**src/rtl/uart_pkg.sv**
```systemverilog
// rtl/uart_pkg.sv - shared UART types and bit-timing helpers
package uart_pkg;

  typedef enum logic [2:0] {
    STT_IDLE  = 3'd0,
    STT_START = 3'd1,
    STT_DATA  = 3'd2,
    STT_STOP  = 3'd3,
    STT_BREAK = 3'd4
  } uart_rx_state;

  function automatic int uart_pulse_width(input int clk_freq, input int baud_rate);
    return clk_freq / baud_rate;
  endfunction

  function automatic int uart_half_pulse_width(input int clk_freq, input int baud_rate);
    return uart_pulse_width(clk_freq, baud_rate) / 2;
  endfunction

endpackage

```
**src/rtl/uart_rx_sync.sv**
```systemverilog
// rtl/uart_rx_sync.sv - two-flop line synchronizer, idles high, clock-enable gated
module uart_rx_sync (
  input  logic clk,
  input  logic reset,
  input  logic ena,
  input  logic async_in,
  output logic sync_out
);

  logic meta;

  always_ff @(posedge clk) begin
    if (reset) begin
      meta     <= 1'b1;
      sync_out <= 1'b1;
    end else if (ena) begin
      meta     <= async_in;
      sync_out <= meta;
    end
  end

endmodule

```
**src/rtl/uart_rx.sv**
```systemverilog
// rtl/uart_rx.sv - oversampling UART receiver with valid/ready byte output
module uart_rx
  import uart_pkg::*;
#(
  parameter int DATA_WIDTH = 8,
  parameter int BAUD_RATE  = 115_200,
  parameter int CLK_FREQ   = 50_000_000
) (
  input  logic                  clk,
  input  logic                  reset,
  input  logic                  ena,
  input  logic                  rx_signal,
  output logic [DATA_WIDTH-1:0] rx_data,
  output logic                  rx_valid,
  input  logic                  rx_ready,
  output logic                  rx_frame_err,
  output logic                  rx_overrun
);

  localparam int PULSE_WIDTH      = uart_pulse_width(CLK_FREQ, BAUD_RATE);
  localparam int HALF_PULSE_WIDTH = uart_half_pulse_width(CLK_FREQ, BAUD_RATE);
  localparam int CNT_W            = $clog2(PULSE_WIDTH) + 1;
  localparam int DCNT_W           = (DATA_WIDTH > 1) ? $clog2(DATA_WIDTH) : 1;

  localparam logic [CNT_W-1:0]  FULL_RELOAD = CNT_W'(PULSE_WIDTH - 1);
  localparam logic [CNT_W-1:0]  HALF_RELOAD = CNT_W'(HALF_PULSE_WIDTH - 1);
  localparam logic [DCNT_W-1:0] LAST_BIT    = DCNT_W'(DATA_WIDTH - 1);

  uart_rx_state          state, state_nxt;
  logic [CNT_W-1:0]      clk_cnt, clk_cnt_nxt;
  logic [DCNT_W-1:0]     data_cnt, data_cnt_nxt;
  logic [DATA_WIDTH-1:0] shift_reg, shift_reg_nxt;
  logic                  rx_sync;
  logic                  frame_done;
  logic                  frame_bad;

  uart_rx_sync u_sync (
    .clk      (clk),
    .reset    (reset),
    .ena      (ena),
    .async_in (rx_signal),
    .sync_out (rx_sync)
  );

  always_ff @(posedge clk) begin
    if (reset) begin
      state     <= STT_IDLE;
      clk_cnt   <= '0;
      data_cnt  <= '0;
      shift_reg <= '0;
    end else if (ena) begin
      state     <= state_nxt;
      clk_cnt   <= clk_cnt_nxt;
      data_cnt  <= data_cnt_nxt;
      shift_reg <= shift_reg_nxt;
    end
  end

  always_comb begin
    state_nxt     = state;
    clk_cnt_nxt   = clk_cnt;
    data_cnt_nxt  = data_cnt;
    shift_reg_nxt = shift_reg;
    frame_done    = 1'b0;
    frame_bad     = 1'b0;
    case (state)
      STT_IDLE: begin
        if (!rx_sync) begin
          clk_cnt_nxt = HALF_RELOAD;
          state_nxt   = STT_START;
        end
      end
      STT_START: begin
        if (clk_cnt != '0) begin
          clk_cnt_nxt = clk_cnt - 1'b1;
        end else if (!rx_sync) begin
          clk_cnt_nxt  = FULL_RELOAD;
          data_cnt_nxt = '0;
          state_nxt    = STT_DATA;
        end else begin
          // Line was back high at mid-start: a glitch, silently ignored.
          state_nxt = STT_IDLE;
        end
      end
      STT_DATA: begin
        if (clk_cnt != '0) begin
          clk_cnt_nxt = clk_cnt - 1'b1;
        end else begin
          shift_reg_nxt                 = shift_reg >> 1;
          shift_reg_nxt[DATA_WIDTH-1]   = rx_sync;
          clk_cnt_nxt                   = FULL_RELOAD;
          if (data_cnt == LAST_BIT) begin
            state_nxt = STT_STOP;
          end else begin
            data_cnt_nxt = data_cnt + 1'b1;
          end
        end
      end
      STT_STOP: begin
        if (clk_cnt != '0) begin
          clk_cnt_nxt = clk_cnt - 1'b1;
        end else if (rx_sync) begin
          frame_done = 1'b1;
          state_nxt  = STT_IDLE;
        end else begin
          frame_bad = 1'b1;
          state_nxt = STT_BREAK;
        end
      end
      STT_BREAK: begin
        // Hold here until the line recovers so a long break reports only once.
        if (rx_sync) begin
          state_nxt = STT_IDLE;
        end
      end
      default: begin
        state_nxt = STT_IDLE;
      end
    endcase
  end

  // Pulses are gated with ena so a stalled clock enable never stretches them.
  always_ff @(posedge clk) begin
    if (reset) begin
      rx_data      <= '0;
      rx_valid     <= 1'b0;
      rx_frame_err <= 1'b0;
      rx_overrun   <= 1'b0;
    end else begin
      rx_frame_err <= ena & frame_bad;
      rx_overrun   <= ena & frame_done & rx_valid & ~rx_ready;
      if (ena) begin
        if (frame_done && (!rx_valid || rx_ready)) begin
          rx_data  <= shift_reg;
          rx_valid <= 1'b1;
        end else if (rx_valid && rx_ready) begin
          rx_valid <= 1'b0;
        end
      end
    end
  end

endmodule

```
**config.mk**
```make
export PLATFORM = ihp-sg13g2
export DESIGN_NAME = uart_rx
export DESIGN_NICKNAME = d
export VERILOG_FILES = /design/src/rtl/uart_pkg.sv /design/src/rtl/uart_rx_sync.sv /design/src/rtl/uart_rx.sv
export SDC_FILE = /design/constraint.sdc
export NUM_CORES = 1
export LEC_CHECK = 0
export BUFFER_PORTS_ARGS = -buffer_cell sg13g2_buf_2
export CORE_MARGIN = 20
export CORE_UTILIZATION = 28
export DETAILED_ROUTE_END_ITERATION = 10
export GPL_ROUTABILITY_DRIVEN = 1
export PLACE_DENSITY = 0.46
export SETUP_SLACK_MARGIN = 0.15
export SYNTH_ARGS = -nofsm -noshare
export SYNTH_HDL_FRONTEND = slang
export SYNTH_SLANG_ARGS = --single-unit
```
**constraint.sdc**
```tcl
create_clock -name clk -period 1.65 [get_ports clk]
set_input_delay 0.0825 -clock clk [delete_from_list [all_inputs] [get_ports clk]]
set_output_delay 0.0825 -clock clk [all_outputs]
set_load 0.05 [all_outputs]
```
==> impl_metrics.json, run 1 <==
{
  "p_per_area_nw_per_um2": 431,
  "p_switching_mw": 0.338,
  "fp.dieW_um": 154,
  "largest_reg_flops": 10,
  "synth_xor_xnor_area_share": 0,
  "grtUsagemetal2": 0.105,
  "clock_path_buffers": 2,
  "grt_use_metal3": 0.0636,
  "areaGrowthSynthToFinish_pct": 16.1,
  "ys_warn_count": 1,
  "tns_ps": 0,
  "slew_viol_final": 0,
  "period_minus_slack_ps": 1360,
  "via_count": 1677,
  "fin_nets": 303,
  "portBuffers": 15,
  "outcome": "finished clean",
  "place_congestion": 0.463,
  "firstDrtPassIters": 4,
  "fillers": 843,
  "worstSetupPathType": "flip-flop to flip-flop",
  "period_share": 0.827,
  "pwr-share-comb": 0.087,
  "wl_metal4_um": 97,
  "synth_top_area_cell": "dfrbpq_1",
  "grt-busiest-layer": "Metal2",
  "design_area_um2": 4240,
  "drive_gt1_frac": 0.0970,
  "root_buffer": "buf_4",
  "cts.sinks": 37,
  "worstMarginPinSlew_ps": 317,
  "track_usage": 0.0408,
  "antenna_found_initial": 0,
  "synth_comb_area_leader": "simple AND/OR/NAND/NOR gates",
  "synthMuxAreaShare": 0.0502,
  "min_path_type": "input port to flip-flop",
  "startpoint": "clk_cnt[0]$_SDFFE_PP0P_",
  "drcViolationCount": 0,
  "post-cts-setup-buffers": 0,
  "max_freq_mhz": 733,
  "clock_skew_ps": 13.7,
  "netlist_area_um2": 3650,
  "critPathCapture": "shift_reg[5]$_SDFFE_PP0P_",
  "yosysSeqAreaShare": 0.497,
  "drv_fanout": 0,
  "cts_htree_levels": 3,
  "synthTopCellsByArea": "dfrbpq_1 50%, nand2_1 6.2%, a21oi_1 5.5%, mux2_1 4.5%, o21ai_1 3.2%",
  "wl_metal3_mm": 2.86,
  "antenna_cells": 0,
  "worstPathRequired_ps": 1760,
  "r2r_end": "shift_reg[5]$_SDFFE_PP0P_",
  "leakage_nw": 524,
  "row_count": 29,
  "cts_tree": "built",
  "internal_power_mw": 1.49,
  "ys_ff_latch": 37,
  "via_per_inst": 5.61,
  "startpoint_type": "flip-flop",
  "regToRegStartpoint": "clk_cnt[0]$_SDFFE_PP0P_",
  "drv_cap": 0,
  "cp-end-kind": "flip-flop",
  "use_metal4": 0,
  "setup_viol": 0,
  "seqPwrFrac": 0.676,
  "utilization": 0.340,
  "synth_top_area_frac": 0.497,
  "num_tap_cells": 0,
  "peakVddDrop_uv": 3610,
  "syn-mean-instance-area_um2": 16.1,
  "crit_fanout": 8,
  "synth-simple-area-share": 0.280,
  "dieHeight_um": 154,
  "die-area_um2": 23800,
  "regToRegSetupSlack_ps": 290,
  "postRouteAntennaNets": 0,
  "routedLengthmetal2_mm": 3.65,
  "ys_types": 30,
  "slew_headroom": 0.874,
  "switching_share": 0.185,
  "clk_latency_ps": 240,
  "io-pin-count": 16,
  "synth_cells": 227,
  "grt_overflow": 0,
  "drt-total-wl_mm": 6.63,
  "numCtsBuffers": 9,
  "grt_pass1_vias": 1730,
  "start_util": 0.293,
  "clockPowerShare": 0.237,
  "rsz0062_at_grt": "no",
  "synth_compound_area_frac": 0.122,
  "rr_worst_depth": 6,
  "grt_max_degree": 9,
  "wl_per_cell_um": 22.2,
  "grt_first_pass_wirelength_mm": 10.7,
  "dpl_cell_area_um2": 4070,
  "core_area_um2": 12500,
  "arrival_ps": 1470,
  "first_iter_violations": 72,
  "final_hold_viol_count": 0,
  "place_hpwl_mm": 5.05,
  "cts.clk_slew.worst_paths_ps": 40
}
[power groups by stage]
stage	combinational, mW	clock [mW]	sequential [mW]
after floorplan	0.118	0	1.25
after global placement	0.158	0	1.25
after detailed placement	0.155	0	1.25
after CTS	0.158	0.458	1.23
after global routing	0.178	0.493	1.23
final	0.159	0.432	1.24
[metal layers]
metal | vias to the layer above | share of wire
Metal5 | - | 0.0029
Metal1 | 929 | -
Metal3 | 18 | 0.43
Metal4 | 2 | 0.015
Metal2 | 728 | 0.55
[cell type report]
cell class              instances  area (um^2)  area share
clock buffers                   9          131      0.0308
inverters                       8         43.5      0.0103
repair buffers                 38          314      0.0741
flip-flops and latches         37         1810       0.428
tie cells                      37          269      0.0634
clock inverters                 3         16.3     0.00385
multi-input cells             167         1650       0.390
[critical path, cell delays in order (launching register included)]
cell	delay [ps]
dfrbpq_1	240
or4_1	240
buf_1	140
nor2_1	150
and4_1	300
nand2_1	90
a21oi_1	80
[logic make-up after synthesis]
family                 count (synthesis)
AOI/OAI and AO/OA                     45
buffers and inverters                 22
DFF                                   37
muxes                                 10
other                                  1
and+or+nand+nor                      112
[cells in the mapped netlist]
cell type and instances:
buf_2 1, o21ai_1 13, nor4_1 6, nand4_1 4, or2_1 5, nor2_1 11
and4_1 1, and2_1 12, a21o_1 3, buf_8 1, nand3_1 8, a22oi_1 3
or4_1 2, nor4_2 2, inv_1 8, and3_1 2, nand3b_1 2, buf_4 2
buf_1 10, a221oi_1 4, nor2b_1 6, a21oi_1 22, tiehi 1, mux2_1 9
nor3_1 8, or4_2 1, mux2_2 1, nand2_1 31, nand2b_1 11, dfrbpq_1 37
[through the flow]
stage	power (mW)	cells	hold slack, ps	setup WS (ps)
CTS	1.85	299	37.3	205
floorplan	1.36	263	213	402
finish	1.83	299	53.2	285
detailed placement	1.41	286	261	225
global route	1.91	299	46.3	154
global placement	1.41	286	263	237
[what timing repair did]
item	in CTS	in global routing
endpoints found under the hold margin	1	0
hold buffers	1	0
setup endpoints to repair	0	8
gates resized for setup	0	1
[worst min path at each step]
stage / start / to / cells past startpoint / slack, ps
final: rx_signal / u_sync.meta$_SDFFE_PP1P_ / 3 / 50
after floorplan: rx_signal / u_sync.meta$_SDFFE_PP1P_ / 2 / 210
after CTS: rx_signal / u_sync.meta$_SDFFE_PP1P_ / 3 / 40
after detailed placement: reset / shift_reg[0]$_SDFFE_PP0P_ / 2 / 260
after global placement: reset / shift_reg[0]$_SDFFE_PP0P_ / 2 / 260
after global routing: rx_signal / u_sync.meta$_SDFFE_PP1P_ / 3 / 50
[cells in the final DEF, fill, tap and decap left out, types with 2 or more instances in the layout]
cell type,count
nand4_1,4
a221oi_1,4
nor4_2,2
nor3_1,8
o21ai_1,13
mux2_1,9
nand3b_1,2
nor2_1,11
and3_1,2
nand2b_1,11
nor2b_1,6
or2_1,5
buf_2,16
a22oi_1,3
buf_1,21
a21oi_1,22
and2_1,12
tiehi,37
a21o_1,3
inv_1,11
nand2_1,31
or4_1,2
nand3_1,8
buf_4,9
nor4_1,6
dfrbpq_1,37
Note: power is estimated with default switching activity, not from simulation.
==> run 2: changes to the inputs <==
- ABC_AREA: not set -> 1
- clock period: 1.65 -> 1.4 ns (I/O delays scaled with it)
==> run 2 against run 1 <==
  * The flow now finishes with violations (setup timing)
  * Clock power grew 23%
  * Area after synthesis shrank 2.9%
  * Clock skew shrank 8.6 ps
  * Via count grew 2.9%
  * Highest routed layer is now Metal4
==> impl_metrics.json, run 2 <==
{
  "dieHeight_um": 152,
  "drv_cap": 0,
  "track_usage": 0.0398,
  "wl_per_cell_um": 17.4,
  "startpoint_type": "flip-flop",
  "cts_tree": "built",
  "antenna_cells": 0,
  "drive_gt1_frac": 0.260,
  "tns_ps": -2.56,
  "routedLengthmetal2_mm": 3.43,
  "clock_path_buffers": 2,
  "ys_types": 24,
  "synth_cells": 250,
  "period_minus_slack_ps": 1400,
  "rsz0062_at_grt": "yes",
  "arrival_ps": 1510,
  "cts_htree_levels": 3,
  "slew_viol_final": 0,
  "clk_latency_ps": 220,
  "worstPathRequired_ps": 1510,
  "fin_nets": 350,
  "syn-mean-instance-area_um2": 14.2,
  "grt_max_degree": 9,
  "synth_xor_xnor_area_share": 0.0164,
  "grt_first_pass_wirelength_mm": 10.5,
  "crit_fanout": 5,
  "root_buffer": "buf_4",
  "synth_top_area_frac": 0.512,
  "synth_comb_area_leader": "simple AND/OR/NAND/NOR gates",
  "via_count": 1725,
  "start_util": 0.288,
  "synth_top_area_cell": "dfrbpq_1",
  "whs_ps": 16.3,
  "peakVddDrop_uv": 8110,
  "postRouteAntennaNets": 0,
  "worstMarginPinSlew_ps": 246,
  "synth_compound_area_frac": 0.110,
  "firstDrtPassIters": 4,
  "slew_headroom": 0.902,
  "min_path_type": "input port to flip-flop",
  "crit_chain": "nor2_2 -> nand4_1 -> nor3_2 -> nand3_1 -> nor3_2 -> nand2_2 -> nor2b_2 -> buf_2 -> nand2_1 -> nand2_1 -> nor2_1",
  "switching_share": 0.311,
  "power_mw": 3.71,
  "drcViolationCount": 0,
  "wl_metal3_mm": 2.63,
  "largest_reg_flops": 10,
  "place_worst_setup_slack_ps": -2.05,
  "clock_skew_ps": 5.11,
  "period_share": 1.00,
  "place_congestion": 0.467,
  "antenna_found_initial": 0,
  "synthTopCellsByArea": "dfrbpq_1 51%, nand2_1 9.8%, nor2_1 9.0%, a21oi_1 6.9%, inv_1 4.8%",
  "core_area_um2": 12300,
  "synth-simple-area-share": 0.295,
  "wl_metal4_um": 42,
  "p_switching_mw": 1.16,
  "pwr-share-comb": 0.391,
  "grt_pass1_vias": 1841,
  "areaGrowthSynthToFinish_pct": 30.1,
  "ys_warn_count": 1,
  "first_iter_violations": 85,
  "clockPowerShare": 0.143,
  "dpl_cell_area_um2": 4100,
  "crit_family": "simple AND/OR/NAND/NOR gates",
  "io-pin-count": 16,
  "worstSetupPathType": "flip-flop to flip-flop",
  "num_tap_cells": 0,
  "drv_fanout": 0,
  "synthFlopType": "dfrbpq_1",
  "cts.clk_slew.worst_paths_ps": 40,
  "synthMuxAreaShare": 0,
  "setup_viol": 1,
  "numCtsBuffers": 9,
  "fp.dieW_um": 152,
  "portBuffers": 15,
  "max_freq_mhz": 713,
  "critical_path_buf_inv_count": 1,
  "ys_ff_latch": 37,
  "netlist_area_um2": 3540,
  "netlist_top_cells_count": "48 x nand2_1, 44 x nor2_1, 37 x dfrbpq_1, 31 x inv_1, 27 x a21oi_1",
  "cp_slowest_cell": "dfrbpq_2",
  "seqPwrFrac": 0.466,
  "leakage_nw": 492,
  "yosysSeqAreaShare": 0.512,
  "utilization": 0.374,
  "outcome": "finished, violations left",
  "cp-end-kind": "flip-flop",
  "fin_ws_ps": -2.56,
  "p_per_area_nw_per_um2": 806,
  "row_count": 29,
  "drt-total-wl_mm": 6.10,
  "critPathMaxStageDelay_ps": 190,
  "cts.sinks": 37,
  "stdcell_count": 350,
  "grt_overflow": 0,
  "dp.cells": 321,
  "final_hold_viol_count": 0,
  "die-area_um2": 23300,
  "via_per_inst": 4.93,
  "design_area_um2": 4610,
  "internal_power_mw": 2.56,
  "place_hpwl_mm": 4.56,
  "post-synth-top-count-cell": "nand2_1",
  "violations": "setup timing",
  "final_cell_mix": "37 x nor2_1, 37 x tiehi, 35 x dfrbpq_1"
}
[run 2: cell type report]
class / count / area [um^2]
clock inverters: 3 / 16.3
fillers: 819 / 7700
tie cells: 37 / 269
multi-input cells: 175 / 1670
inverters: 32 / 181
clock buffers: 13 / 160
flip-flops and latches: 37 / 1820
repair buffers: 53 / 492
[run 2: layer usage]
metal	vias to the layer above	share of wire	GRT usage
Metal1	992	-	-
Metal2	722	0.56	0.102
Metal3	11	0.43	0.0624
Metal4	0	0.0069	0
Metal5	-	0	0
[run 2: worst register-to-register path, stage by stage (launching register included)]
cell and delay, ps:
dfrbpq_2 190, nor2_2 70, nand4_1 170, nor3_2 150, nand3_1 150, nor3_2 120
nand2_2 80, nor2b_2 110, buf_2 120, nand2_1 50, nand2_1 40, nor2_1 40
[run 2: cells by family (layout without fill, tap and decap cells)]
family,count (synthesis),after routing
AND/OR/NAND/NOR,128,128
buffers and inverters,37,101
XOR/XNOR,4,4
AO/OA/AOI/OAI,43,43
other,1,37
flip-flops,37,37
[run 2: power groups by stage]
stage	logic (mW)	registers [mW]	clock network, mW
3_3_place_gp	1.11	1.75	0
2_1_floorplan	0.785	1.74	0
6_report	1.45	1.73	0.531
3_5_place_dp	1.10	1.74	0
4_1_cts	1.32	1.73	0.555
5_1_grt	1.63	1.74	0.604
[run 2: what timing repair did]
action | CTS | global route
gates resized for setup | 25 | 29
pin swaps | 10 | 5
gates cloned | 0 | 0
hold buffers | 0 | 0
endpoints found under the setup margin | 32 | 34
setup buffers | 12 | 1
[run 2: final timing paths]
| check | startpoint | endpoint | slack [ps] | depth (start not counted) |
|---|---|---|---|---|
| setup / recovery | clk_cnt[0]$_SDFFE_PP0P_ | rx_data[1]$_SDFFE_PP0P_ | -3 | 11 |
| hold reg to reg | data_cnt[1]$_SDFFE_PP0P_ | data_cnt[1]$_SDFFE_PP0P_ | 290 | 2 |
| setup reg to reg | clk_cnt[0]$_SDFFE_PP0P_ | rx_data[1]$_SDFFE_PP0P_ | -3 | 11 |
| hold / removal | reset | clk_cnt[4]$_SDFFE_PP0P_ | 20 | 2 |
==> run 3: changes to the inputs <==
- PLACE_DENSITY: 0.46 -> not set
==> run 3 against run 2 <==
  * Hold slack worse by 1.1 ps
  * Sequential power hardly changed
  * The run still ends with setup timing unresolved
  * Highest routed layer unchanged
  * Critical endpoint is now clk_cnt[6]$_SDFFE_PP0P_
  * Total power is 0.73% higher
  * Setup slack worse by 6.6 ps
==> impl_metrics.json, run 3 (same netlist as run 2, synthesis figures left out) <==
{
  "outcome": "finished, violations left",
  "violations": "setup timing",
  "largest_reg_flops": 10,
  "place_hpwl_mm": 4.34,
  "drv_cap": 0,
  "fin_nets": 351,
  "critical_path_buf_inv_count": 2,
  "drcViolationCount": 0,
  "crit_family": "simple AND/OR/NAND/NOR gates",
  "critPathMaxStageDelay_ps": 190,
  "clk_latency_ps": 220,
  "num_tap_cells": 0,
  "worstSetupPathType": "flip-flop to flip-flop",
  "p_per_area_nw_per_um2": 803,
  "regToRegSetupSlack_ps": -9,
  "worstMarginPinSlew_ps": 278,
  "clock_skew_ps": 8.32,
  "startpoint_type": "flip-flop",
  "hold_start": "reset",
  "max_freq_mhz": 710,
  "place_worst_setup_slack_ps": 3.13,
  "ctsHoldBuffers": 0,
  "final_hold_viol_count": 0,
  "grt_first_pass_wirelength_mm": 10.2,
  "core_area_um2": 12300,
  "grt_overflow": 0,
  "grt_pass1_vias": 1808,
  "leakage_nw": 491,
  "die-area_um2": 23300,
  "cp_slowest_cell": "dfrbpq_2",
  "place_congestion": 0.472,
  "drt-total-wl_mm": 6.39,
  "io-pin-count": 16,
  "r2r_end": "clk_cnt[6]$_SDFFE_PP0P_",
  "worstPathRequired_ps": 1510,
  "period_minus_slack_ps": 1410,
  "via_per_inst": 5.07,
  "track_usage": 0.0373,
  "start_util": 0.288,
  "row_count": 29,
  "cp-end-kind": "flip-flop",
  "numCtsBuffers": 9,
  "root_buffer": "buf_4",
  "regToRegStartpoint": "clk_cnt[0]$_SDFFE_PP0P_",
  "antenna_found_initial": 0,
  "final_common_cell": "tiehi",
  "cts_tree": "built",
  "wl_per_cell_um": 18.2,
  "cts_htree_levels": 3,
  "whs_ps": 15.2,
  "slew_viol_final": 0,
  "cts.sinks": 37,
  "rsz0062_at_grt": "yes",
  "via_count": 1781,
  "rr_worst_depth": 11,
  "drive_gt1_frac": 0.291,
  "crit_chain": "nor2_2 -> nand4_1 -> nor3_2 -> nand4_1 -> buf_2 -> buf_2 -> nand2_2 -> nand2_2 -> nand2_1 -> nor2b_1 -> nor2_1",
  "slew_headroom": 0.889,
  "drv_fanout": 0,
  "cts.clk_slew.worst_paths_ps": 50,
  "whs_path_depth": 2,
  "final_cell_mix": "37 x tiehi, 34 x buf_1, 33 x nor2_1",
  "fp.dieW_um": 152,
  "antenna_cells": 0,
  "min_path_type": "input port to flip-flop",
  "portBuffers": 15,
  "clock_path_buffers": 2,
  "firstDrtPassIters": 4,
  "postRouteAntennaNets": 0,
  "peakVddDrop_uv": 8590,
  "hold_path_end": "rx_valid$_SDFFE_PP0P_",
  "areaGrowthSynthToFinish_pct": 31.3,
  "fin_ws_ps": -9.17,
  "grt_max_degree": 9,
  "dieHeight_um": 152,
  "period_share": 1.01,
  "first_iter_violations": 76,
  "crit_fanout": 6,
  "setup_viol": 1,
  "arrival_ps": 1520
}
run 3: worst max path at each step:
stage / slack (ps) / start / endpoint / depth (start not counted)
CTS: 70 / clk_cnt[0]$_SDFFE_PP0P_ / rx_data[2]$_SDFFE_PP0P_ / 11
finish: -9 / clk_cnt[0]$_SDFFE_PP0P_ / clk_cnt[6]$_SDFFE_PP0P_ / 11
detailed placement: 3 / clk_cnt[0]$_SDFFE_PP0P_ / rx_data[1]$_SDFFE_PP0P_ / 10
global route: -110 / clk_cnt[0]$_SDFFE_PP0P_ / clk_cnt[6]$_SDFFE_PP0P_ / 11
global placement: 50 / clk_cnt[0]$_SDFFE_PP0P_ / clk_cnt[7]$_SDFFE_PP0P_ / 10
floorplan: 6 / clk_cnt[0]$_SDFFE_PP0P_ / rx_data[7]$_SDFFE_PP0P_ / 11
run 3: per-layer routing:
layer / up-vias / track usage / part of all wire / wire length (um)
Metal5: - / 0 / 0 / 0
Metal3: 26 / 0.0594 / 0.42 / 2680
Metal2: 767 / 0.0939 / 0.57 / 3620
Metal4: 0 / 0 / 0.014 / 89
Metal1: 988 / - / - / -
run 3: repair_timing:
| item | CTS | global route |
|---|---|---|
| resized for setup | 15 | 49 |
| pin swaps | 7 | 19 |
| setup buffers | 17 | 7 |
| endpoints found under the setup margin | 32 | 34 |
run 3: worst reg2reg max path: stages (launching register included):
cell      delay [ps]
dfrbpq_2         190
nor2_2            60
nand4_1          150
nor3_2           140
nand4_1          170
buf_2            150
buf_2             90
nand2_2           40
nand2_2          110
nand2_1           50
nor2b_1          100
nor2_1            40
run 3: power breakdown:
| part | internal [mW] | total, mW | switching, mW |
|---|---|---|---|
| Sequential | 1.66 | 1.75 | 0.0852 |
| Clock | 0.274 | 0.542 | 0.267 |
| Combinational | 0.608 | 1.45 | 0.841 |
| Total | 2.55 | 3.74 | 1.19 |
run 3: cell type report:
| class | count | area [um^2] |
|---|---|---|
| Fill cell | 822 | 7660 |
| Multi-Input combinational cell | 175 | 1710 |
| Sequential cell | 37 | 1820 |
| Inverter | 32 | 185 |
| Clock buffer | 13 | 160 |
| Clock inverter | 3 | 16.3 |
| Tie cell | 37 | 269 |
| Timing Repair Buffer | 54 | 494 |
run 3: per-stage QoR:
step | power [mW] | cell area (um^2) | util | cells | setup TNS, ps
5_1_grt | 3.96 | 4650 | 0.378 | 351 | -2050
6_report | 3.74 | 4650 | 0.378 | 351 | -9.17
2_1_floorplan | 2.53 | 3810 | - | 286 | 0
3_3_place_gp | 2.76 | 4020 | 0.327 | 311 | 0
4_1_cts | 3.50 | 4410 | 0.358 | 344 | 0
3_5_place_dp | 2.78 | 4020 | 0.327 | 311 | 0
